This run uses the IHP SG13G2 PDK with a modified .lib file. The gates' delay, capacitance and power values were changed, so the results differ from those of the original IHP SG13G2. The other PDK files (.lef, .gds, wire RC) are unchanged.

File: config.mk
export PLATFORM = ihp-sg13g2
export DESIGN_NAME = ball_motion_ctrl_flat
export DESIGN_NICKNAME = d
export VERILOG_FILES = /design/src/rtl/graphic_pkg.sv /design/src/rtl/ball_motion_ctrl_if.sv /design/src/rtl/ball_motion_ctrl_axis_step.sv /design/src/rtl/ball_motion_ctrl.sv /design/src/flat_wrapper.sv
export SDC_FILE = /design/constraint.sdc
export NUM_CORES = 1
export LEC_CHECK = 0
export BUFFER_PORTS_ARGS = -buffer_cell sg13g2_buf_2
export CAP_MARGIN = 20
export CORE_UTILIZATION = 58
export DETAILED_ROUTE_END_ITERATION = 7
export LIB_FILES = /design/modified/sg13g2_stdcell_typ_1p20V_25C.lib
export PLACE_DENSITY = 0.83
export SLEW_MARGIN = 10
export SYNTH_ARGS = -nofsm -noshare
export SYNTH_HDL_FRONTEND = slang
export SYNTH_SLANG_ARGS = --single-unit
File: constraint.sdc
create_clock -name i_clk -period 2.1 [get_ports i_clk]
set_clock_uncertainty 0.05 [all_clocks]
set_input_delay 0.315 -clock i_clk [delete_from_list [all_inputs] [get_ports i_clk]]
set_output_delay 0.315 -clock i_clk [all_outputs]
set_load 0.005 [all_outputs]
File: src/rtl/graphic_pkg.sv
`default_nettype none
// +----------------------------------------------------------------------+
// | graphic_pkg : shared types and widths for the ball/safe-zone path     |
// | Rev 1.0                                                              |
// +----------------------------------------------------------------------+
package graphic_pkg;

  localparam int XW      = $clog2(800);
  localparam int YW      = $clog2(600);
  localparam int SCORE_W = 16;

  typedef enum logic [1:0] {
    WAIT_FRAME = 2'd0,
    CHECK      = 2'd1,
    MOVE       = 2'd2,
    DEAD       = 2'd3
  } state_e;

endpackage
`default_nettype wire

File: src/rtl/ball_motion_ctrl_if.sv
`default_nettype none
// +----------------------------------------------------------------------+
// | ball_motion_ctrl_if : buttons, scan feed and ball/score outputs       |
// | Rev 1.0                                                              |
// +----------------------------------------------------------------------+
interface ball_motion_ctrl_if;
  import graphic_pkg::*;

  logic               i_frame_start;
  logic               i_btn_up;
  logic               i_btn_down;
  logic               i_btn_left;
  logic               i_btn_right;
  logic               i_btn_restart;
  logic               i_scan_valid;
  logic [XW-1:0]      i_scan_x;
  logic [YW-1:0]      i_scan_y;
  logic               i_is_safe;
  logic [XW-1:0]      o_ball_x;
  logic [YW-1:0]      o_ball_y;
  logic               o_game_over;
  logic [SCORE_W-1:0] o_score;

  modport slave (
    input  i_frame_start, i_btn_up, i_btn_down, i_btn_left, i_btn_right,
    input  i_btn_restart, i_scan_valid, i_scan_x, i_scan_y, i_is_safe,
    output o_ball_x, o_ball_y, o_game_over, o_score
  );

  modport master (
    output i_frame_start, i_btn_up, i_btn_down, i_btn_left, i_btn_right,
    output i_btn_restart, i_scan_valid, i_scan_x, i_scan_y, i_is_safe,
    input  o_ball_x, o_ball_y, o_game_over, o_score
  );

endinterface
`default_nettype wire

File: src/rtl/ball_motion_ctrl_axis_step.sv
`default_nettype none
// +----------------------------------------------------------------------+
// | axis_step : one-axis step with clamp to [LO, HI], never wraps         |
// | Rev 1.0                                                              |
// +----------------------------------------------------------------------+
module axis_step #(
  parameter int WIDTH = 10,
  parameter int LO    = 20,
  parameter int HI    = 779,
  parameter int STEP  = 4
) (
  input  wire logic [WIDTH-1:0] i_cur,
  input  wire logic             i_plus,
  input  wire logic             i_minus,
  output logic      [WIDTH-1:0] o_next
);

  // Two guard bits keep cur-STEP and cur+STEP representable before clamping.
  localparam int SW = WIDTH + 2;
  localparam logic signed [SW-1:0] c_lo   = SW'(LO);
  localparam logic signed [SW-1:0] c_hi   = SW'(HI);
  localparam logic signed [SW-1:0] c_step = SW'(STEP);

  logic signed [SW-1:0] w_cur;
  logic signed [SW-1:0] w_sum;
  logic signed [SW-1:0] w_res;

  always_comb begin
    w_cur = $signed({2'b00, i_cur});
    w_sum = w_cur;
    if (i_plus && !i_minus) begin
      w_sum = w_cur + c_step;
    end else if (i_minus && !i_plus) begin
      w_sum = w_cur - c_step;
    end
    w_res = w_sum;
    if (w_sum < c_lo) begin
      w_res = c_lo;
    end else if (w_sum > c_hi) begin
      w_res = c_hi;
    end
    o_next = WIDTH'(w_res);
  end

endmodule
`default_nettype wire

File: src/rtl/ball_motion_ctrl.sv
`default_nettype none
// +----------------------------------------------------------------------+
// | ball_motion_ctrl : per-frame ball mover, centre-safety check, game FSM|
// | Rev 1.0                                                              |
// +----------------------------------------------------------------------+
module ball_motion_ctrl
  import graphic_pkg::*;
#(
  parameter int SCREEN_WIDTH  = 800,
  parameter int SCREEN_HEIGHT = 600,
  parameter int BALL_RADIUS   = 20,
  parameter int STEP          = 4,
  parameter int START_X       = 400,
  parameter int START_Y       = 300
) (
  input wire logic           i_clk,
  input wire logic           i_rst,
  ball_motion_ctrl_if.slave  bus
);

  state_e             state_q, state_d;
  logic [XW-1:0]      ball_x_q, ball_x_d;
  logic [YW-1:0]      ball_y_q, ball_y_d;
  logic [SCORE_W-1:0] score_q, score_d;
  logic               game_over_q, game_over_d;
  logic               centre_seen_q, centre_seen_d;
  logic               centre_safe_q, centre_safe_d;
  logic               restart_req_q, restart_req_d;

  logic [XW-1:0]      w_next_x;
  logic [YW-1:0]      w_next_y;
  logic               w_hit;
  logic               w_restart;

  axis_step #(
    .WIDTH (XW),
    .LO    (BALL_RADIUS),
    .HI    (SCREEN_WIDTH - 1 - BALL_RADIUS),
    .STEP  (STEP)
  ) u_step_x (
    .i_cur   (ball_x_q),
    .i_plus  (bus.i_btn_right),
    .i_minus (bus.i_btn_left),
    .o_next  (w_next_x)
  );

  // Y grows downward, so "down" is the plus direction.
  axis_step #(
    .WIDTH (YW),
    .LO    (BALL_RADIUS),
    .HI    (SCREEN_HEIGHT - 1 - BALL_RADIUS),
    .STEP  (STEP)
  ) u_step_y (
    .i_cur   (ball_y_q),
    .i_plus  (bus.i_btn_down),
    .i_minus (bus.i_btn_up),
    .o_next  (w_next_y)
  );

  always_comb begin
    state_d       = state_q;
    ball_x_d      = ball_x_q;
    ball_y_d      = ball_y_q;
    score_d       = score_q;
    game_over_d   = game_over_q;
    centre_seen_d = centre_seen_q;
    centre_safe_d = centre_safe_q;
    restart_req_d = restart_req_q;

    w_hit     = bus.i_scan_valid && (bus.i_scan_x == ball_x_q) && (bus.i_scan_y == ball_y_q);
    w_restart = restart_req_q || bus.i_btn_restart;

    if (state_q != DEAD && w_hit) begin
      centre_seen_d = 1'b1;
      centre_safe_d = bus.i_is_safe;
    end

    case (state_q)
      WAIT_FRAME: begin
        if (bus.i_frame_start) state_d = CHECK;
      end
      CHECK: begin
        if (centre_seen_q && !centre_safe_q) begin
          state_d       = DEAD;
          game_over_d   = 1'b1;
          restart_req_d = 1'b0;
        end else begin
          state_d = MOVE;
        end
      end
      MOVE: begin
        ball_x_d      = w_next_x;
        ball_y_d      = w_next_y;
        score_d       = (score_q == {SCORE_W{1'b1}}) ? score_q : score_q + SCORE_W'(1);
        centre_seen_d = 1'b0;
        state_d       = WAIT_FRAME;
      end
      DEAD: begin
        // A restart press in the same cycle as frame_start still counts.
        restart_req_d = w_restart;
        if (bus.i_frame_start && w_restart) begin
          ball_x_d      = XW'(START_X);
          ball_y_d      = YW'(START_Y);
          score_d       = '0;
          game_over_d   = 1'b0;
          centre_seen_d = 1'b0;
          restart_req_d = 1'b0;
          state_d       = WAIT_FRAME;
        end
      end
      default: state_d = WAIT_FRAME;
    endcase
  end

  always_ff @(posedge i_clk or posedge i_rst) begin
    if (i_rst) begin
      state_q       <= WAIT_FRAME;
      ball_x_q      <= XW'(START_X);
      ball_y_q      <= YW'(START_Y);
      score_q       <= '0;
      game_over_q   <= 1'b0;
      centre_seen_q <= 1'b0;
      centre_safe_q <= 1'b1;
      restart_req_q <= 1'b0;
    end else begin
      state_q       <= state_d;
      ball_x_q      <= ball_x_d;
      ball_y_q      <= ball_y_d;
      score_q       <= score_d;
      game_over_q   <= game_over_d;
      centre_seen_q <= centre_seen_d;
      centre_safe_q <= centre_safe_d;
      restart_req_q <= restart_req_d;
    end
  end

  assign bus.o_ball_x    = ball_x_q;
  assign bus.o_ball_y    = ball_y_q;
  assign bus.o_game_over = game_over_q;
  assign bus.o_score     = score_q;

endmodule
`default_nettype wire

File: src/flat_wrapper.sv
// flat-port wrapper written by rule: the top's interface ports become plain ports
module ball_motion_ctrl_flat import graphic_pkg::*;
#(
  parameter int SCREEN_WIDTH  = 800,
  parameter int SCREEN_HEIGHT = 600,
  parameter int BALL_RADIUS   = 20,
  parameter int STEP          = 4,
  parameter int START_X       = 400,
  parameter int START_Y       = 300
)
  (i_clk, i_rst, bus_i_frame_start, bus_i_btn_up, bus_i_btn_down, bus_i_btn_left, bus_i_btn_right, bus_i_btn_restart, bus_i_scan_valid, bus_i_scan_x, bus_i_scan_y, bus_i_is_safe, bus_o_ball_x, bus_o_ball_y, bus_o_game_over, bus_o_score);
  ball_motion_ctrl_if bus_i ();
  input wire logic i_clk;
  input wire logic i_rst;
  input wire logic [$bits(bus_i.i_frame_start)-1:0] bus_i_frame_start;
  input wire logic [$bits(bus_i.i_btn_up)-1:0] bus_i_btn_up;
  input wire logic [$bits(bus_i.i_btn_down)-1:0] bus_i_btn_down;
  input wire logic [$bits(bus_i.i_btn_left)-1:0] bus_i_btn_left;
  input wire logic [$bits(bus_i.i_btn_right)-1:0] bus_i_btn_right;
  input wire logic [$bits(bus_i.i_btn_restart)-1:0] bus_i_btn_restart;
  input wire logic [$bits(bus_i.i_scan_valid)-1:0] bus_i_scan_valid;
  input wire logic [$bits(bus_i.i_scan_x)-1:0] bus_i_scan_x;
  input wire logic [$bits(bus_i.i_scan_y)-1:0] bus_i_scan_y;
  input wire logic [$bits(bus_i.i_is_safe)-1:0] bus_i_is_safe;
  output wire logic [$bits(bus_i.o_ball_x)-1:0] bus_o_ball_x;
  output wire logic [$bits(bus_i.o_ball_y)-1:0] bus_o_ball_y;
  output wire logic [$bits(bus_i.o_game_over)-1:0] bus_o_game_over;
  output wire logic [$bits(bus_i.o_score)-1:0] bus_o_score;
  assign bus_i.i_frame_start = bus_i_frame_start;
  assign bus_i.i_btn_up = bus_i_btn_up;
  assign bus_i.i_btn_down = bus_i_btn_down;
  assign bus_i.i_btn_left = bus_i_btn_left;
  assign bus_i.i_btn_right = bus_i_btn_right;
  assign bus_i.i_btn_restart = bus_i_btn_restart;
  assign bus_i.i_scan_valid = bus_i_scan_valid;
  assign bus_i.i_scan_x = bus_i_scan_x;
  assign bus_i.i_scan_y = bus_i_scan_y;
  assign bus_i.i_is_safe = bus_i_is_safe;
  assign bus_o_ball_x = bus_i.o_ball_x;
  assign bus_o_ball_y = bus_i.o_ball_y;
  assign bus_o_game_over = bus_i.o_game_over;
  assign bus_o_score = bus_i.o_score;
  ball_motion_ctrl #(.SCREEN_WIDTH(SCREEN_WIDTH), .SCREEN_HEIGHT(SCREEN_HEIGHT), .BALL_RADIUS(BALL_RADIUS), .STEP(STEP), .START_X(START_X), .START_Y(START_Y)) u_core (.i_clk(i_clk), .i_rst(i_rst), .bus(bus_i));
endmodule
File: ihp-sg13g2_excerpts/config.mk
# Some lines of ihp-sg13g2/config.mk
# The design's config.mk overrides what is set with ?=.
export DONT_USE_CELLS += \
sg13g2_lgcp_1 \
sg13g2_sighold \
sg13g2_slgcp_1 \
sg13g2_dfrbp_2
export MIN_ROUTING_LAYER    ?= Metal2
export MAX_ROUTING_LAYER    ?= Metal5
File: ihp-sg13g2_excerpts/tech.lef
# Some lines of ihp-sg13g2/lef/sg13g2_tech.lef
LAYER Metal1
  TYPE ROUTING ;
  DIRECTION HORIZONTAL ;
  PITCH 0.42 ;
  WIDTH 0.16 ;
END Metal1
LAYER Metal2
  TYPE ROUTING ;
  DIRECTION VERTICAL ;
  PITCH 0.48 ;
  WIDTH 0.20 ;
END Metal2
LAYER Metal3
  TYPE ROUTING ;
  DIRECTION HORIZONTAL ;
  PITCH 0.42 ;
  WIDTH 0.20 ;
END Metal3
LAYER Metal4
  TYPE ROUTING ;
  DIRECTION VERTICAL ;
  PITCH 0.48 ;
  WIDTH 0.20 ;
END Metal4
LAYER Metal5
  TYPE ROUTING ;
  DIRECTION HORIZONTAL ;
  PITCH 0.42 ;
  WIDTH 0.20 ;
END Metal5
# Some lines of ihp-sg13g2/lef/sg13g2_stdcell.lef
SITE CoreSite
  CLASS CORE ;
  SIZE 0.48 BY 3.78 ;
END CoreSite
File: ihp-sg13g2_excerpts/setRC.tcl
# Some lines of ihp-sg13g2/setRC.tcl
# Resistance in kohm and capacitance in pF, per um of wire. Final timing uses extracted values instead.
set_layer_rc -layer Metal2 -resistance 2.53519E-03 -capacitance 1.69121E-04
set_layer_rc -layer Metal3 -resistance 1.54329E-03 -capacitance 1.82832E-04
set_layer_rc -layer Metal4 -resistance 6.31424E-04 -capacitance 1.66454E-04
set_layer_rc -layer Metal5 -resistance 6.84051E-04 -capacitance 8.57431E-05
set_wire_rc -signal -resistance 2.07259E-03 -capacitance 1.73072E-04
set_wire_rc -clock -resistance 2.48603E-03 -capacitance 1.44812E-04
File: ihp-sg13g2_excerpts/modified/cells.lib
/* modified .lib (not the original values) */
/* An excerpt, not the whole library; the values are the modified ones that the flow read. Cells:
   for some kinds of gate, the type with the most total area after synthesis (run 1). Some cells of
   the worst setup path after synthesis (run 1) are included. Some of that path's arcs have their
   delay table, with only the index points near the path's slews and loads. Of an arc's conditions,
   only those that set its delay on the path are kept. Further tables are examples, with their first
   few index points only. Everything else is left out. */
/* /design/modified/sg13g2_stdcell_typ_1p20V_25C.lib (modified) */
library (sg13g2_stdcell_typ_1p20V_25C) {
  delay_model : table_lookup;
  capacitive_load_unit (1,pf);
  leakage_power_unit : "1pW";
  time_unit : "1ns";
  voltage_unit : "1V";
  input_threshold_pct_fall : 50;
  input_threshold_pct_rise : 50;
  nom_voltage : 1.2;
  output_threshold_pct_fall : 50;
  output_threshold_pct_rise : 50;
  slew_lower_threshold_pct_fall : 20;
  slew_lower_threshold_pct_rise : 20;
  slew_upper_threshold_pct_fall : 80;
  slew_upper_threshold_pct_rise : 80;
  power_lut_template (POWER_7x7ds1) {
    variable_1 : input_transition_time;
    variable_2 : total_output_net_capacitance;
  }
  lu_table_template (TIMING_DELAY_7x7ds1) {
    variable_1 : input_net_transition;
    variable_2 : total_output_net_capacitance;
  }
  power_lut_template (passive_POWER_7x1ds1) {
    variable_1 : input_transition_time;
  }
  cell (sg13g2_a21oi_1) {
    area : 9.072;
    cell_leakage_power : 139.662;
    pin (Y) {
      direction : "output";
      function : "!((A1*A2)+B1)";
    }
    pin (A1) {
      direction : "input";
      capacitance : 0.00355643;
      rise_capacitance : 0.00352339;
      fall_capacitance : 0.00358947;
    }
    pin (A2) {
      direction : "input";
      capacitance : 0.0035984;
      rise_capacitance : 0.00365307;
      fall_capacitance : 0.00354373;
    }
    pin (B1) {
      direction : "input";
      capacitance : 0.00339638;
      rise_capacitance : 0.00347958;
      fall_capacitance : 0.00331319;
    }
  }
  cell (sg13g2_a221oi_1) {
    area : 14.5152;
    pin (Y) {
      direction : "output";
      function : "!((A1*A2)+(B1*B2)+C1)";
      timing () {
        related_pin : "B1";
        timing_sense : negative_unate;
        timing_type : combinational;
        when : "(A1 * !A2 * B2 * !C1)";
        cell_rise (TIMING_DELAY_7x7ds1) {
          index_1 ("0.0186, 0.0966");
          index_2 ("0.001, 0.0234");
          values ( \
            "0.069668, 0.216249", \
            "0.0891366, 0.237944" \
          );
        }
      }
    }
    pin (A1) {
      direction : "input";
      capacitance : 0.00350053;
      rise_capacitance : 0.00347067;
      fall_capacitance : 0.00353038;
    }
    pin (A2) {
      direction : "input";
      capacitance : 0.00354291;
      rise_capacitance : 0.0035999;
      fall_capacitance : 0.00348594;
    }
    pin (B1) {
      direction : "input";
      capacitance : 0.00345095;
      rise_capacitance : 0.00344113;
      fall_capacitance : 0.00346076;
    }
    pin (B2) {
      direction : "input";
      capacitance : 0.0035643;
      rise_capacitance : 0.00364059;
      fall_capacitance : 0.00348801;
    }
    pin (C1) {
      direction : "input";
      capacitance : 0.00336996;
      rise_capacitance : 0.00346138;
      fall_capacitance : 0.00327855;
    }
  }
  cell (sg13g2_and2_1) {
    area : 9.072;
    cell_leakage_power : 189.902;
    pin (X) {
      direction : "output";
      function : "(A*B)";
    }
    pin (A) {
      direction : "input";
      capacitance : 0.00244086;
      rise_capacitance : 0.0024426;
      fall_capacitance : 0.00243911;
    }
    pin (B) {
      direction : "input";
      capacitance : 0.00243468;
      rise_capacitance : 0.00248592;
      fall_capacitance : 0.00238343;
    }
  }
  cell (sg13g2_and4_1) {
    area : 14.5152;
    pin (X) {
      direction : "output";
      function : "(A*B*C*D)";
      timing () {
        related_pin : "D";
        timing_sense : positive_unate;
        timing_type : combinational;
        cell_rise (TIMING_DELAY_7x7ds1) {
          index_1 ("0.0186, 0.0966");
          index_2 ("0.001, 0.0234");
          values ( \
            "0.0865948, 0.137959", \
            "0.103924, 0.155526" \
          );
        }
      }
    }
    pin (A) {
      direction : "input";
      capacitance : 0.00227498;
      rise_capacitance : 0.00226214;
      fall_capacitance : 0.00228781;
    }
    pin (B) {
      direction : "input";
      capacitance : 0.00239596;
      rise_capacitance : 0.00242905;
      fall_capacitance : 0.00236286;
    }
    pin (C) {
      direction : "input";
      capacitance : 0.00239154;
      rise_capacitance : 0.00243357;
      fall_capacitance : 0.00234951;
    }
    pin (D) {
      direction : "input";
      capacitance : 0.00239918;
      rise_capacitance : 0.00245028;
      fall_capacitance : 0.00234808;
    }
  }
  cell (sg13g2_buf_1) {
    area : 7.2576;
    cell_leakage_power : 234.975;
    pin (X) {
      direction : "output";
      function : "A";
    }
    pin (A) {
      direction : "input";
      capacitance : 0.00248973;
      rise_capacitance : 0.002522;
      fall_capacitance : 0.00245746;
    }
  }
  cell (sg13g2_buf_4) {
    area : 14.5152;
    pin (X) {
      direction : "output";
      function : "A";
      timing () {
        related_pin : "A";
        timing_sense : positive_unate;
        timing_type : combinational;
        cell_rise (TIMING_DELAY_7x7ds1) {
          index_1 ("0.0186, 0.0966, 0.174");
          index_2 ("0.001, 0.0936");
          values ( \
            "0.0403917, 0.083489", \
            "0.0641603, 0.107932", \
            "0.0809793, 0.12616" \
          );
        }
      }
    }
    pin (A) {
      direction : "input";
      capacitance : 0.00407237;
      rise_capacitance : 0.00424512;
      fall_capacitance : 0.00389962;
    }
  }
  cell (sg13g2_dfrbpq_1) {
    area : 48.9888;
    cell_leakage_power : 663.671;
    pin (Q) {
      direction : "output";
      function : "IQ";
      timing () {
        related_pin : "CLK";
        timing_sense : non_unate;
        timing_type : rising_edge;
        cell_rise (TIMING_DELAY_7x7ds1) {
          index_1 ("0.0186, 0.0966");
          index_2 ("0.001, 0.0234, 0.039");
          values ( \
            "0.114108, 0.161736, 0.193357", \
            "0.141535, 0.189582, 0.221288" \
          );
        }
      }
    }
    pin (CLK) {
      direction : "input";
      capacitance : 0.00304665;
      rise_capacitance : 0.00326629;
      fall_capacitance : 0.0027904;
      internal_power () {
        rise_power (passive_POWER_7x1ds1) {
          index_1 ("0.0186, 0.0966, 0.174");
          values ( \
            "0.0113782, 0.0109803, 0.0110075" \
          );
        }
      }
    }
    pin (D) {
      direction : "input";
      capacitance : 0.00156158;
      rise_capacitance : 0.00155048;
      fall_capacitance : 0.00157269;
    }
    pin (RESET_B) {
      direction : "input";
      capacitance : 0.00559533;
      rise_capacitance : 0.00560625;
      fall_capacitance : 0.00558622;
    }
    ff (IQ,IQN) {
      clear : "RESET_B'";
      clocked_on : "CLK";
      next_state : "D";
    }
  }
  cell (sg13g2_inv_1) {
    area : 5.4432;
    cell_leakage_power : 132.307;
    pin (Y) {
      direction : "output";
      function : "!(A)";
      timing () {
        related_pin : "A";
        timing_sense : negative_unate;
        timing_type : combinational;
        cell_rise (TIMING_DELAY_7x7ds1) {
          index_1 ("0.0186, 0.0966");
          index_2 ("0.001, 0.0234, 0.039");
          values ( \
            "0.0123388, 0.0509381, 0.0768822", \
            "0.0239, 0.0764274, 0.103405" \
          );
        }
      }
    }
    pin (A) {
      direction : "input";
      capacitance : 0.00312552;
      rise_capacitance : 0.00318193;
      fall_capacitance : 0.00306912;
    }
  }
  cell (sg13g2_mux2_1) {
    area : 18.144;
    cell_leakage_power : 448.337;
    pin (X) {
      direction : "output";
      function : "(!S*A0)+(S*A1)";
      timing () {
        related_pin : "A0";
        timing_sense : positive_unate;
        timing_type : combinational;
        cell_rise (TIMING_DELAY_7x7ds1) {
          index_1 ("0.0186, 0.0966, 0.174");
          index_2 ("0.001, 0.0234, 0.039");
          values ( \
            "0.0505456, 0.0957274, 0.124127", \
            "0.0732667, 0.118661, 0.147123", \
            "0.0887282, 0.134694, 0.163247" \
          );
        }
      }
    }
    pin (A0) {
      direction : "input";
      capacitance : 0.00264152;
      rise_capacitance : 0.00268186;
      fall_capacitance : 0.00260118;
    }
    pin (A1) {
      direction : "input";
      capacitance : 0.00274038;
      rise_capacitance : 0.00278056;
      fall_capacitance : 0.0027002;
    }
    pin (S) {
      direction : "input";
      capacitance : 0.00479779;
      rise_capacitance : 0.00484176;
      fall_capacitance : 0.00475383;
    }
  }
  cell (sg13g2_nand2_1) {
    area : 7.2576;
    cell_leakage_power : 113.744;
    pin (Y) {
      direction : "output";
      function : "!(A*B)";
      timing () {
        related_pin : "A";
        timing_sense : negative_unate;
        timing_type : combinational;
        cell_rise (TIMING_DELAY_7x7ds1) {
          index_1 ("0.0186, 0.0966, 0.174");
          index_2 ("0.001, 0.0234");
          values ( \
            "0.0115862, 0.0442988", \
            "0.0222899, 0.0660516", \
            "0.0276314, 0.0832871" \
          );
        }
      }
      internal_power () {
        related_pin : "B";
        rise_power (POWER_7x7ds1) {
          index_1 ("0.0186, 0.0966");
          index_2 ("0.001, 0.0234, 0.039");
          values ( \
            "0.00143861, 0.00154742, 0.00152922", \
            "0.00132611, 0.00144703, 0.00145086" \
          );
        }
      }
    }
    pin (A) {
      direction : "input";
      capacitance : 0.00300137;
      rise_capacitance : 0.00304475;
      fall_capacitance : 0.00295799;
    }
    pin (B) {
      direction : "input";
      capacitance : 0.00309724;
      rise_capacitance : 0.00321987;
      fall_capacitance : 0.00297461;
    }
  }
  cell (sg13g2_nor2_1) {
    area : 7.2576;
    cell_leakage_power : 143.458;
    pin (Y) {
      direction : "output";
      function : "!(A+B)";
    }
    pin (A) {
      direction : "input";
      capacitance : 0.00334475;
      rise_capacitance : 0.0033134;
      fall_capacitance : 0.0033761;
    }
    pin (B) {
      direction : "input";
      capacitance : 0.00321097;
      rise_capacitance : 0.00329205;
      fall_capacitance : 0.00312987;
    }
  }
  cell (sg13g2_nor2b_1) {
    area : 9.072;
    pin (Y) {
      direction : "output";
      function : "!(A+!B_N)";
      timing () {
        related_pin : "A";
        timing_sense : negative_unate;
        timing_type : combinational;
        cell_rise (TIMING_DELAY_7x7ds1) {
          index_1 ("0.0186, 0.0966, 0.174");
          index_2 ("0.001, 0.0234, 0.039");
          values ( \
            "0.0194271, 0.0924484, 0.142041", \
            "0.0320398, 0.111848, 0.161504", \
            "0.038839, 0.130241, 0.18068" \
          );
        }
      }
    }
    pin (A) {
      direction : "input";
      capacitance : 0.00321583;
      rise_capacitance : 0.00329712;
      fall_capacitance : 0.00313454;
    }
    pin (B_N) {
      direction : "input";
      capacitance : 0.00249252;
      rise_capacitance : 0.00252574;
      fall_capacitance : 0.00245931;
    }
  }
  cell (sg13g2_o21ai_1) {
    area : 9.072;
    cell_leakage_power : 290.006;
    pin (Y) {
      direction : "output";
      function : "!((A1+A2)*B1)";
      timing () {
        related_pin : "A1";
        timing_sense : negative_unate;
        timing_type : combinational;
        cell_rise (TIMING_DELAY_7x7ds1) {
          index_1 ("0.0186, 0.0966, 0.174");
          index_2 ("0.001, 0.0234, 0.039");
          values ( \
            "0.051468, 0.172193, 0.254858", \
            "0.0734182, 0.197145, 0.280027", \
            "0.0876907, 0.218499, 0.301685" \
          );
        }
      }
      internal_power () {
        related_pin : "B1";
        rise_power (POWER_7x7ds1) {
          index_1 ("0.0186, 0.0966");
          index_2 ("0.001, 0.0234");
          values ( \
            "0.00170888, 0.00222709", \
            "0.00155412, 0.00198893" \
          );
        }
      }
    }
    pin (A1) {
      direction : "input";
      capacitance : 0.00337155;
      rise_capacitance : 0.00346418;
      fall_capacitance : 0.00327892;
    }
    pin (A2) {
      direction : "input";
      capacitance : 0.0033406;
      rise_capacitance : 0.00352754;
      fall_capacitance : 0.00315366;
    }
    pin (B1) {
      direction : "input";
      capacitance : 0.00320963;
      rise_capacitance : 0.00329962;
      fall_capacitance : 0.00311964;
    }
  }
  cell (sg13g2_or3_1) {
    area : 12.7008;
    cell_leakage_power : 157.281;
    pin (X) {
      direction : "output";
      function : "(A+B+C)";
      timing () {
        related_pin : "B";
        timing_sense : positive_unate;
        timing_type : combinational;
        cell_rise (TIMING_DELAY_7x7ds1) {
          index_1 ("0.0186, 0.0966, 0.174, 0.3294");
          index_2 ("0.001, 0.0234, 0.039");
          values ( \
            "0.0315895, 0.065613, 0.0878036", \
            "0.051431, 0.0857723, 0.107978", \
            "0.0645283, 0.0995224, 0.121706", \
            "0.0835671, 0.119752, 0.14205" \
          );
        }
      }
    }
    pin (A) {
      direction : "input";
      capacitance : 0.00303525;
      rise_capacitance : 0.00304763;
      fall_capacitance : 0.00302288;
    }
    pin (B) {
      direction : "input";
      capacitance : 0.00295733;
      rise_capacitance : 0.00300032;
      fall_capacitance : 0.00291433;
    }
    pin (C) {
      direction : "input";
      capacitance : 0.0028116;
      rise_capacitance : 0.00292429;
      fall_capacitance : 0.00269893;
    }
  }
  cell (sg13g2_xnor2_1) {
    area : 14.5152;
    cell_leakage_power : 264.883;
    pin (Y) {
      direction : "output";
      function : "!(A^B)";
      timing () {
        related_pin : "A";
        timing_sense : non_unate;
        timing_type : combinational;
        cell_rise (TIMING_DELAY_7x7ds1) {
          index_1 ("0.0186, 0.0966, 0.174");
          index_2 ("0.001, 0.0234, 0.039");
          values ( \
            "0.027742, 0.0950716, 0.140937", \
            "0.0417883, 0.111477, 0.157528", \
            "0.0505141, 0.125647, 0.172096" \
          );
        }
      }
    }
    pin (A) {
      direction : "input";
      capacitance : 0.00612775;
      rise_capacitance : 0.00616393;
      fall_capacitance : 0.00609157;
    }
    pin (B) {
      direction : "input";
      capacitance : 0.00554626;
      rise_capacitance : 0.00556947;
      fall_capacitance : 0.00552304;
    }
  }
}
The following results are with the modified .lib, not the original.
# The excerpt's cells in the synthesized netlist (run 1)

Cells by type:

| cell             | count | total area (um2) |
|---|---|---|
| dfrbpq_1         | 40    | 1,959.6 |
| o21ai_1          | 54    | 489.9 |
| nand2_1          | 40    | 290.3 |
| nor2_1           | 33    | 239.5 |
| a21oi_1          | 25    | 226.8 |
| inv_1            | 31    | 168.7 |
| buf_1            | 21    | 152.4 |
| mux2_1           | 8     | 145.2 |
| xnor2_1          | 10    | 145.2 |
| a221oi_1         | 7     | 101.6 |
| nor2b_1          | 9     | 81.6 |
| or3_1            | 6     | 76.2 |
| and2_1           | 6     | 54.4 |
| and4_1           | 3     | 43.5 |
| buf_4            | 2     | 29.0 |
| other types (17) | 123   | 1,363.8 |
| total            | 418   | 5,567.8 |

# Slew, load and delay along the worst setup path after synthesis (run 1)

OpenSTA, ideal clock, no wires.

Path type: input port to flip-flop
Arrival at the input port: 0.3150 ns

Arc by arc:

| cell     | arc   | edge in and out | input slew (ns) | fanout | load (pF) | cell delay (ns) | output arrival (ns) |
|---|---|---|---|---|---|---|---|
| buf_2    | A->X  | fall->fall      | 0.0000          | 9      | 0.0282    | 0.0506          | 0.3656 |
| nor2b_1  | A->Y  | fall->rise      | 0.0312          | 4      | 0.0128    | 0.0603          | 0.4259 |
| and4_1   | D->X  | rise->rise      | 0.0680          | 1      | 0.0042    | 0.1050          | 0.5309 |
| buf_4    | A->X  | rise->rise      | 0.0272          | 7      | 0.0229    | 0.0532          | 0.5841 |
| a22oi_1  | A1->Y | rise->fall      | 0.0229          | 1      | 0.0035    | 0.0414          | 0.6256 |
| a221oi_1 | B1->Y | fall->rise      | 0.0390          | 3      | 0.0093    | 0.1292          | 0.7548 |
| or3_1    | B->X  | rise->rise      | 0.1343          | 1      | 0.0034    | 0.0615          | 0.8163 |
| a21o_1   | A2->X | rise->rise      | 0.0149          | 1      | 0.0016    | 0.0619          | 0.8782 |

Arrival time: 0.8782 ns
Data required time: 1.9662 ns
Path slack: 1.0879 ns

The following results are with the modified .lib, not the original.
==> summary.txt, run 1 <==
Status -> finished, final reports clean
Detailed Route Iter0 Violations -> 366
H-tree depth -> 3
Yosys warns -> 1
Antenna diodes -> 0
Worst EP required -> 2080 ps
Total gr overflow -> 0
Worst skew pair latency -> 120 ps
Period minus WS final -> 1200 ps
Crit path DAT -> 1180 ps
Synth Register Bits -> 40
DIE AREA -> 0.0177 mm^2
All-layer global routing usage -> 9.70%
WP buf/inv -> 1
Setup TNS -> 0 ps
Fin. max-slew vios -> 0
Largest net degree at the start of global routing -> 9
Initial core utilization -> 60.5%
Synth top area share -> 35.2%
Sequential Area -> 0.00196 mm^2
Measured slew at the worst slew-check pin -> 325 ps
CP top delay family -> simple AND/OR/NAND/NOR gates
Max Freq -> 835 MHz
Worst hold path type -> flop to flop
P_leak -> 390 nW
Site Rows -> 25
Final worst setup slack -> 902 ps
Nets@finish -> 518
Endpoint class of the critical path -> flop
Hold_buf cts -> 0
Core ar. -> 0.00921 mm^2
Final Hold Viols -> 0
Initial antenna violation count -> 0
I/O Buffers -> 66
Multi-input logic area -> 0.00310 mm^2
CP max stage delay -> 270 ps
Dpl ws -> 906 ps
First-pass iteration count of the detailed router -> 4
Metal3 WL -> 5110 um
Remaining DRCs -> 0
First-pass GRT wire length -> 19,500 um
Clk pwr share -> 10.8%
Routed wire length -> 12,400 um
Fillers -> 498
Critical path's slowest cell -> o21ai_1
Vias in the first global route -> 3,067
Power density cells -> 519 mW/mm^2
WS Path Type -> flop to flop
Layout cell share with drive strength beyond 1 -> 15.8%
CP dominant cell by count -> o21ai_1
Sw Pwr -> 0.00118 W
CTS tree -> done
CTS sink count -> 40
Worst VDD drop -> 5220 uV
Via/cell ratio -> 6.64
Final setup violation count -> 0
Metal2 Routed Length -> 6570 um
Largest fanout on the critical path -> 8
Gp weighted congestion -> 0.486
Post-CTS setup buffer count -> 0
RSZ-0062 raised after global routing -> false
Fin crit share -> 57.1%
Power share of the combinational group -> 38.9%
Net Sw Frac -> 36.8%
Worst Setup Start Kind -> flop
Dpl hpwl -> 9670 um
Pins over their fanout limit -> 0
Post-Syn Instances -> 418
Placed Cells -> 477
CTS Buf Count -> 9
Register area share after synthesis -> 35.2%
Detail Route Antenna Nets -> 0
Maximum root-to-sink buffer count -> 2
Reg power frac -> 50.3%
Cell internal pwr -> 0.00202 W
Cell variety after synth -> 32
Top cell type by total area after synthesis -> dfrbpq_1
Max Cap Viol -> 0
Layout Area Growth over Synthesis -> 10.4%
Mapped Area -> 0.00557 mm^2
Vias -> 3,229
Clk slew on worst S/H paths -> 20 ps
Die Wd -> 133 um
Post-CTS resize count -> 0
Die height -> 133 um
Routed length per instance -> 25.4 um
Non-filler cells, final -> 486
Dominant cells by area after synthesis -> dfrbpq_1 35%, o21ai_1 8.8%, nand2_1 5.2%
Tapcell Cnt -> 0
Net Count, Synth -> 448
Critical path cell sequence -> nand4_1, nor4_2, nand3_1, o21ai_1, buf_1, o21ai_1, o21ai_1
Metal4 WL -> 665 um
# IOs -> 67
Synthesized area per cell -> 13.3 um^2
Worst slew margin -> 87.0%
Root buf cell -> buf_4
[through the flow]
stage	hold WS, ps	util, %	total power [W]	area [um^2]
3_3_place_gp	143	65.4	0.00279	6020
5_1_grt	173	66.8	0.00339	6150
3_5_place_dp	155	65.4	0.00284	6020
4_1_cts	160	66.8	0.00319	6150
2_1_floorplan	134	-	0.00247	5570
6_report	159	66.8	0.00319	6150
[power by group through the flow]
stage          combinational, W  sequential [W]  clock [W]
6_report                0.00124         0.00161   0.000344
5_1_grt                 0.00138         0.00163   0.000381
4_1_cts                 0.00124         0.00160   0.000350
3_5_place_dp            0.00123         0.00161          0
3_3_place_gp            0.00119         0.00160          0
2_1_floorplan          0.000970         0.00150          0
[registers in the layout, summed over array words and instances (netlist names)]
name	cells
u_core.bus.o_ball_x	9
u_core.bus.o_ball_y	9
u_core.bus.o_game_over	1
u_core.bus.o_score	16
u_core.centre_safe_q	1
u_core.centre_seen_q	1
u_core.restart_req_q	1
u_core.state_q	2
[cell usage after synthesis (all sizes together)]
cell type and count:
nand4 8, and3 1, and2 6, nor4 7
or4 1, nand2 40, nor2b 9, xor2 8
nand3b 5, a221oi 7, a22oi 16, nand2b 11
dfrbpq 40, nor2 33, nor3 16, and4 3
a21oi 26, mux2 8, nand3 21, or2 7
inv 31, a21o 11, o21ai 54, xnor2 10
or3 6, buf 33
[logic make-up after synthesis]
kind of cell	count (synthesis)	synth area share, %
AO/OA/AOI/OAI	114	20.6
XOR/XNOR	18	4.69
buffers and inverters	64	9.09
flip-flops	40	35.2
multiplexers	8	2.61
AND/OR/NAND/NOR	174	27.8
[tightest hold or removal path, cell delays in order, from the launching register on]
cell	delay (ps)
dfrbpq_1	130
a21oi_1	40
nor2_1	20
[worst paths after layout]
path	startpoint	slack (ps)	endpoint	depth (start not counted)
setup reg to reg	u_core.bus.o_score[0]	900	u_core.bus.o_score[8]	7
hold / removal	u_core.centre_seen_q	160	u_core.centre_seen_q	2
min in group asynchronous	i_rst	390	u_core.bus.o_ball_x[3]	2
max in group asynchronous	i_rst	1300	u_core.bus.o_score[0]	4
hold reg to reg	u_core.centre_seen_q	160	u_core.centre_seen_q	2
setup / recovery	u_core.bus.o_score[0]	900	u_core.bus.o_score[8]	7
[area by class of cell]
cell class / instances / area share (%)
multi-input cells: 314 / 50.5
flip-flops and latches: 40 / 31.9
repair buffers: 92 / 12.8
inverters: 31 / 2.74
clock buffers: 9 / 2.12
[layout by cell type (no fill, tap or decap), types with 9 or more instances in the layout]
cell type  Yosys  layout
nor2b_1        9       9
nor2_1        33      33
xnor2_1       10      10
nand2b_1      11      11
buf_1         21      26
a21o_1        11      11
inv_1         31      31
nand2_1       40      40
buf_2          7      66
dfrbpq_1      40      40
nand3_1       21      21
buf_4          2       9
a21oi_1       25      25
a22oi_1       16      16
o21ai_1       54      54
nor3_1        16      16
[routing by layer]
| metal | share of wire, % | up-vias | global-route usage, % |
|---|---|---|---|
| Metal1 | - | 1619 | - |
| Metal2 | 53 | 1492 | 26.8 |
| Metal3 | 41 | 116 | 13.6 |
| Metal4 | 5.4 | 2 | 0.107 |
| Metal5 | 0.049 | - | 0 |
No activity file was read; power rests on OpenSTA's default activity.
==> run 2, diff against run 1 <==
--- a/config.mk
+++ b/config.mk
@@ -5,12 +5,13 @@
 export SDC_FILE = /design/constraint.sdc
 export NUM_CORES = 1
 export LEC_CHECK = 0
+export ABC_AREA = 1
 export BUFFER_PORTS_ARGS = -buffer_cell sg13g2_buf_2
 export CAP_MARGIN = 20
-export CORE_UTILIZATION = 58
+export CORE_UTILIZATION = 51
 export DETAILED_ROUTE_END_ITERATION = 7
 export LIB_FILES = /design/modified/sg13g2_stdcell_typ_1p20V_25C.lib
-export PLACE_DENSITY = 0.83
+export PLACE_DENSITY = 0.77
 export SLEW_MARGIN = 10
 export SYNTH_ARGS = -nofsm -noshare
 export SYNTH_HDL_FRONTEND = slang
==> constraint.sdc (replaced) <==
create_clock -name i_clk -period 1 [get_ports i_clk]
set_clock_uncertainty 0.05 [all_clocks]
set_input_delay 0.15 -clock i_clk [delete_from_list [all_inputs] [get_ports i_clk]]
set_output_delay 0.15 -clock i_clk [all_outputs]
set_load 0.005 [all_outputs]
The following results are with the modified .lib, not the original.
==> run 2 against run 1 <==
Register-to-register slack worse by 850 ps. Sequential power up 110%. Highest routed layer is now Metal4. Largest cell class unchanged. Utilization down 6.1 points. Cell count up 13%. Critical path type unchanged. Maximum frequency up 26%.
==> summary.txt, run 2 <==
Synth top area share -> 35.6%
Cell variety after synth -> 27
Most common cell in the netlist -> nand2_1
H-tree depth -> 3
Largest fanout on the critical path -> 6
Vias in the first global route -> 3,095
Maximum root-to-sink buffer count -> 2
Reg2reg path depth -> 17
Dpl hpwl -> 9380 um
Fin. max-slew vios -> 0
All-layer global routing usage -> 8.17%
Via/cell ratio -> 5.63
Worst VDD drop -> 19,800 uV
Core ar. -> 0.0105 mm^2
Routed wire length -> 11,500 um
CTS tree -> done
Worst slew margin -> 94.2%
Synthesized area per cell -> 12.2 um^2
Crit path DAT -> 940 ps
Die height -> 139 um
Clk slew on worst S/H paths -> 20 ps
Detail Route Antenna Nets -> 0
Worst Setup Start Kind -> flop
Max Freq -> 1050 MHz
First-pass GRT wire length -> 18,200 um
Sw Pwr -> 0.00239 W
Largest net degree at the start of global routing -> 9
Worst hold slack -> 101 ps
Tapcell Cnt -> 0
Most frequent cells after synthesis -> 125 x nand2_1, 54 x inv_1, 52 x nand3_1
DIE AREA -> 0.0193 mm^2
Initial antenna violation count -> 0
Routed length per instance -> 20.8 um
Most frequent cells in the layout -> 125 x nand2_1, 70 x buf_2, 54 x inv_1
Synth Register Bits -> 40
Gp weighted congestion -> 0.525
Final Cell Area -> 0.00639 mm^2
Fin crit share -> 94.8%
Final setup violation count -> 0
I/O Buffers -> 66
Dominant cells by area after synthesis -> dfrbpq_1 36%, nand2_1 16%, nand3_1 8.6%
Pins over their fanout limit -> 0
Worst hold path type -> primary input to flop
Endpoint class of the critical path -> flop
Die Wd -> 139 um
Site Rows -> 27
Worst EP required -> 990 ps
Root buf cell -> buf_4
P_leak -> 514 nW
Mapped Area -> 0.00551 mm^2
Period minus WS final -> 948 ps
Top FF cell, synth -> dfrbpq_1
Detailed Route Iter0 Violations -> 255
Reg power frac -> 50.6%
Power density cells -> 1060 mW/mm^2
Initial core utilization -> 52.3%
Post-Syn Instances -> 451
Remaining DRCs -> 0
Area post-placement -> 0.00621 mm^2
Worst skew pair latency -> 120 ps
Clk pwr share -> 10.4%
Layout Area Growth over Synthesis -> 16.0%
Register area share after synthesis -> 35.6%
Top cell type by total area after synthesis -> dfrbpq_1
WS Path Type -> flop to flop
Vias -> 3,096
Yosys warns -> 1
Hold_buf cts -> 0
Antenna diodes -> 0
Hold path depth -> 3
Final Hold Viols -> 0
Net Count, Synth -> 481
Max reg flops -> 16
Measured slew at the worst slew-check pin -> 146 ps
Cell internal pwr -> 0.00438 W
# IOs -> 67
First-pass iteration count of the detailed router -> 4
Net Sw Frac -> 35.3%
Status -> finished, final reports clean
Total gr overflow -> 0
Max Cap Viol -> 0
Most common cell after layout, fill and taps aside -> nand2_1
CTS sink count -> 40
RSZ-0062 raised after global routing -> true
CTS Buf Count -> 9
Nets@finish -> 582
Power share of the combinational group -> 38.9%
Layout cell share with drive strength beyond 1 -> 21.8%
## run 2: changes by cell type in the layout (fill, tap and decap cells not counted), sizes merged, moves of 12 or more
cell,change
nand2,+113
o21ai,-40
nand3,+31
inv,+23
a21oi,-21
a22oi,-12
buf,+12
## run 2: critical path, stage by stage, from the launching register on
cell and delay (ps):
dfrbpq_1 130, nand2_2 30, nor2b_2 40, nand3_1 60, nor2b_2 40, nand2_2 30, nor2b_2 40, nand2_2 30
nor2b_2 40, nand2_2 30, nor2b_2 40, nand2_2 30, nor2b_2 30, nand4_1 100, nand2_2 40, buf_4 60
nand2_1 30, nand2_1 10
## run 2: what timing repair did
item / 4_1_cts / 5_1_grt
resized for setup: 0 / 5
setup buffers: 0 / 6
endpoints found under the setup margin: 0 / 19
## run 2: final timing paths
| check | from | endpoint | slack (ps) |
|---|---|---|---|
| max in group asynchronous | i_rst | u_core.bus.o_ball_x[3] | 510 |
| min in group asynchronous | i_rst | u_core.bus.o_ball_x[9] | 200 |
| max reg2reg | u_core.bus.o_score[0] | u_core.bus.o_score[2] | 50 |
| min reg2reg | u_core.centre_seen_q | u_core.centre_seen_q | 150 |
| max | u_core.bus.o_score[0] | u_core.bus.o_score[2] | 50 |
| min | bus_i_frame_start | u_core.state_q[0] | 100 |
## run 2: logic make-up after synthesis
group                  count (synthesis)  share of synthesized area, %
XOR/XNOR                              23                          6.06
AO/OA/AOI/OAI                         25                          4.44
multiplexers                           1                         0.329
AND/OR/NAND/NOR                      294                          45.5
flip-flops                            40                          35.6
buffers and inverters                 68                          8.10
## run 2: per-stage QoR
step | setup slack [ps] | instances | setup TNS, ps | utilization [%] | power, W
after floorplan | 75.0 | 451 | 0 | - | 0.00506
after global placement | 43.9 | 535 | 0 | 58.9 | 0.00598
after detailed placement | 11.4 | 535 | 0 | 58.9 | 0.00605
after CTS | 3.75 | 544 | 0 | 60.2 | 0.00678
after global routing | -20.4 | 550 | -146 | 60.7 | 0.00724
final | 51.6 | 550 | 0 | 60.7 | 0.00677
## run 2: area by class of cell
cell class,instances,area (um^2)
Fill cell,620,4140
Timing Repair Buffer,104,896
Inverter,54,294
Multi-Input combinational cell,343,3110
Clock buffer,9,131
Sequential cell,40,1960
## run 2: metal layers
| metal | part of all wire [%] | routed length [um] | vias up | global-route usage, % |
|---|---|---|---|---|
| Metal5 | 0 | 0 | - | 0 |
| Metal2 | 51 | 5840 | 1373 | 20.8 |
| Metal4 | 3.3 | 376 | 0 | 0 |
| Metal3 | 46 | 5250 | 63 | 12.9 |
| Metal1 | - | - | 1660 | - |
## run 2: power groups by stage
stage                     registers (W)  logic [W]  clock network, W
after detailed placement        0.00344    0.00261                 0
final                           0.00343    0.00264          0.000706
after floorplan                 0.00336    0.00170                 0
after global placement          0.00342    0.00256                 0
after global routing            0.00349    0.00295          0.000798
after CTS                       0.00343    0.00262          0.000733
==> run 3, diff against run 2 <==
--- a/config.mk
+++ b/config.mk
@@ -8,6 +8,7 @@
 export ABC_AREA = 1
 export BUFFER_PORTS_ARGS = -buffer_cell sg13g2_buf_2
 export CAP_MARGIN = 20
+export CORE_ASPECT_RATIO = 1.2
 export CORE_UTILIZATION = 51
 export DETAILED_ROUTE_END_ITERATION = 7
 export LIB_FILES = /design/modified/sg13g2_stdcell_typ_1p20V_25C.lib
The following results are with the modified .lib, not the original.
==> run 3 against run 2 <==
Die area increased by 0.16%. Routed wire length up 1.2%. Clock-buffer cell count unchanged. Maximum frequency fell by 1.4%. Via count up 0.42%. Register-to-register slack is essentially flat. Non-clock buffer count up 5. Utilization is 1.7 points higher. Setup slack worse by 13 ps. Worst hold slack worse by 2.6 ps. Cell count increased by 0.91%. Sequential power about the same. Critical endpoint is now u_core.bus.o_score[9]. Largest cell class unchanged.
==> summary.txt, run 3 (synthesis results as in run 2) <==
Nets@finish -> 587
Core ar. -> 0.0104 mm^2
Most common cell after layout, fill and taps aside -> nand2_1
CTS tree -> done
Max Freq -> 1040 MHz
Critical hold path startpoint -> bus_i_frame_start
Metal4 WL -> 492 um
Hold path depth -> 3
Reg power frac -> 50.1%
DIE AREA -> 0.0193 mm^2
Antenna diodes -> 0
Worst Setup Start Kind -> flop
WS Path Type -> flop to flop
H-tree depth -> 3
P_leak -> 485 nW
Largest net degree at the start of global routing -> 9
Via/cell ratio -> 5.60
Power density cells -> 1060 mW/mm^2
Power share of the combinational group -> 39.4%
Final Hold Viols -> 0
Hold endpoint -> u_core.state_q[0]
Largest fanout on the critical path -> 5
Maximum root-to-sink buffer count -> 2
Metal3 WL -> 4880 um
Fin crit share -> 96.2%
Measured slew at the worst slew-check pin -> 156 ps
Core Util, Final -> 62.3%
CTS sink count -> 40
Cell internal pwr -> 0.00440 W
Setup TNS -> 0 ps
Vias -> 3,109
R2R Path End -> u_core.bus.o_score[9]
Worst VDD drop -> 17,200 uV
Endpoint class of the critical path -> flop
Remaining DRCs -> 0
Routed length per instance -> 20.9 um
Root buf cell -> buf_4
Net Sw Frac -> 35.5%
Gp weighted congestion -> 0.533
Sw Pwr -> 0.00242 W
Vias in the first global route -> 3,123
Most frequent cells in the layout -> 125 x nand2_1, 70 x buf_2, 54 x inv_1
Fin. max-slew vios -> 0
Dpl hpwl -> 9450 um
Site Rows -> 29
Worst EP required -> 990 ps
Status -> finished, final reports clean
Initial antenna violation count -> 0
Pins over their fanout limit -> 0
Top Layer Used -> Metal4
Metal2 Routed Length -> 6230 um
Total power -> 0.00683 W
Initial core utilization -> 53.1%
Fillers -> 596
First-pass iteration count of the detailed router -> 4
Worst reg2reg startpoint -> u_core.bus.o_score[0]
Final setup violation count -> 0
Total gr overflow -> 0
Max reg flops -> 16
Max Cap Viol -> 0
CTS Buf Count -> 9
Non-filler cells, final -> 555
# IOs -> 67
Worst slew margin -> 93.8%
Die height -> 149 um
I/O Buffers -> 66
Layout cell share with drive strength beyond 1 -> 21.8%
Detailed Route Iter0 Violations -> 206
Area post-placement -> 0.00623 mm^2
Tapcell Cnt -> 0
All-layer global routing usage -> 8.43%
Period minus WS final -> 962 ps
Layout Area Growth over Synthesis -> 17.3%
Reg2reg path depth -> 18
Die Wd -> 130 um
Reg2reg setup slack -> 40 ps
Worst hold path type -> primary input to flop
First-pass GRT wire length -> 18,800 um
Clk slew on worst S/H paths -> 20 ps
Placed Cells -> 536
Worst skew pair latency -> 120 ps
Crit path DAT -> 950 ps
Final Cell Area -> 0.00646 mm^2
Routed wire length -> 11,600 um
Detail Route Antenna Nets -> 0
Clk pwr share -> 10.5%
## run 3: cell type report
class	count	area, um^2	share of cell area (%)
multi-input combinational	343	3120	48.2
sequential	40	1960	30.4
timing repair buffer	109	958	14.8
inverter	54	294	4.55
clock buffer	9	131	2.02
## run 3: metal layers
metal | vias to the layer above | GRT usage (%)
Metal5 | - | 0
Metal4 | 0 | 0
Metal3 | 72 | 12.2
Metal2 | 1361 | 23.2
Metal1 | 1676 | -
## run 3: per-stage QoR
step                      hold WS (ps)  setup WS, ps
after floorplan                    134          75.0
after global placement             143          48.7
after detailed placement           152        -0.341
after CTS                         91.0          17.1
after global routing              87.0         -30.1
final                             98.2          38.3
## run 3: repair_timing
| item | CTS | global route |
|---|---|---|
| hold buffers | 0 | 0 |
| setup buffers | 2 | 8 |
| gates resized for setup | 0 | 5 |
| setup endpoints to repair | 8 | 21 |
## run 3: power by group through the flow
| stage | logic (W) | clock network (W) | registers (W) |
|---|---|---|---|
| 3_3_place_gp | 0.00257 | 0 | 0.00341 |
| 3_5_place_dp | 0.00261 | 0 | 0.00344 |
| 6_report | 0.00269 | 0.000718 | 0.00342 |
| 2_1_floorplan | 0.00170 | 0 | 0.00336 |
| 5_1_grt | 0.00303 | 0.000798 | 0.00348 |
| 4_1_cts | 0.00264 | 0.000736 | 0.00342 |
## run 3: worst max-delay path by stage
| stage | depth (start not counted) | slack (ps) | from | end |
|---|---|---|---|---|
| 6_report | 18 | 40 | u_core.bus.o_score[0] | u_core.bus.o_score[9] |
| 5_1_grt | 18 | -30 | u_core.bus.o_score[1] | u_core.bus.o_score[9] |
| 4_1_cts | 17 | 20 | u_core.bus.o_score[0] | u_core.bus.o_score[4] |
| 3_5_place_dp | 17 | -0.3 | u_core.bus.o_score[0] | u_core.bus.o_score[8] |
| 3_3_place_gp | 16 | 50 | bus_i_btn_down | u_core.bus.o_ball_y[9] |
| 2_1_floorplan | 18 | 70 | u_core.bus.o_score[0] | u_core.bus.o_score[6] |
## run 3: worst max-delay path: stages, from the launching register on
cell and delay, ps:
dfrbpq_2 130, nand2_2 30, nor2b_2 30, nand3_1 70
nor2b_2 40, nand2_2 30, nor2b_2 40, nand2_2 30
nor2b_2 40, nand2_2 30, nor2b_2 40, nand2_2 30
nor2b_2 30, nand4_1 60, buf_1 50, nand2_2 30
buf_4 60, nand2_2 20, nand2_2 10
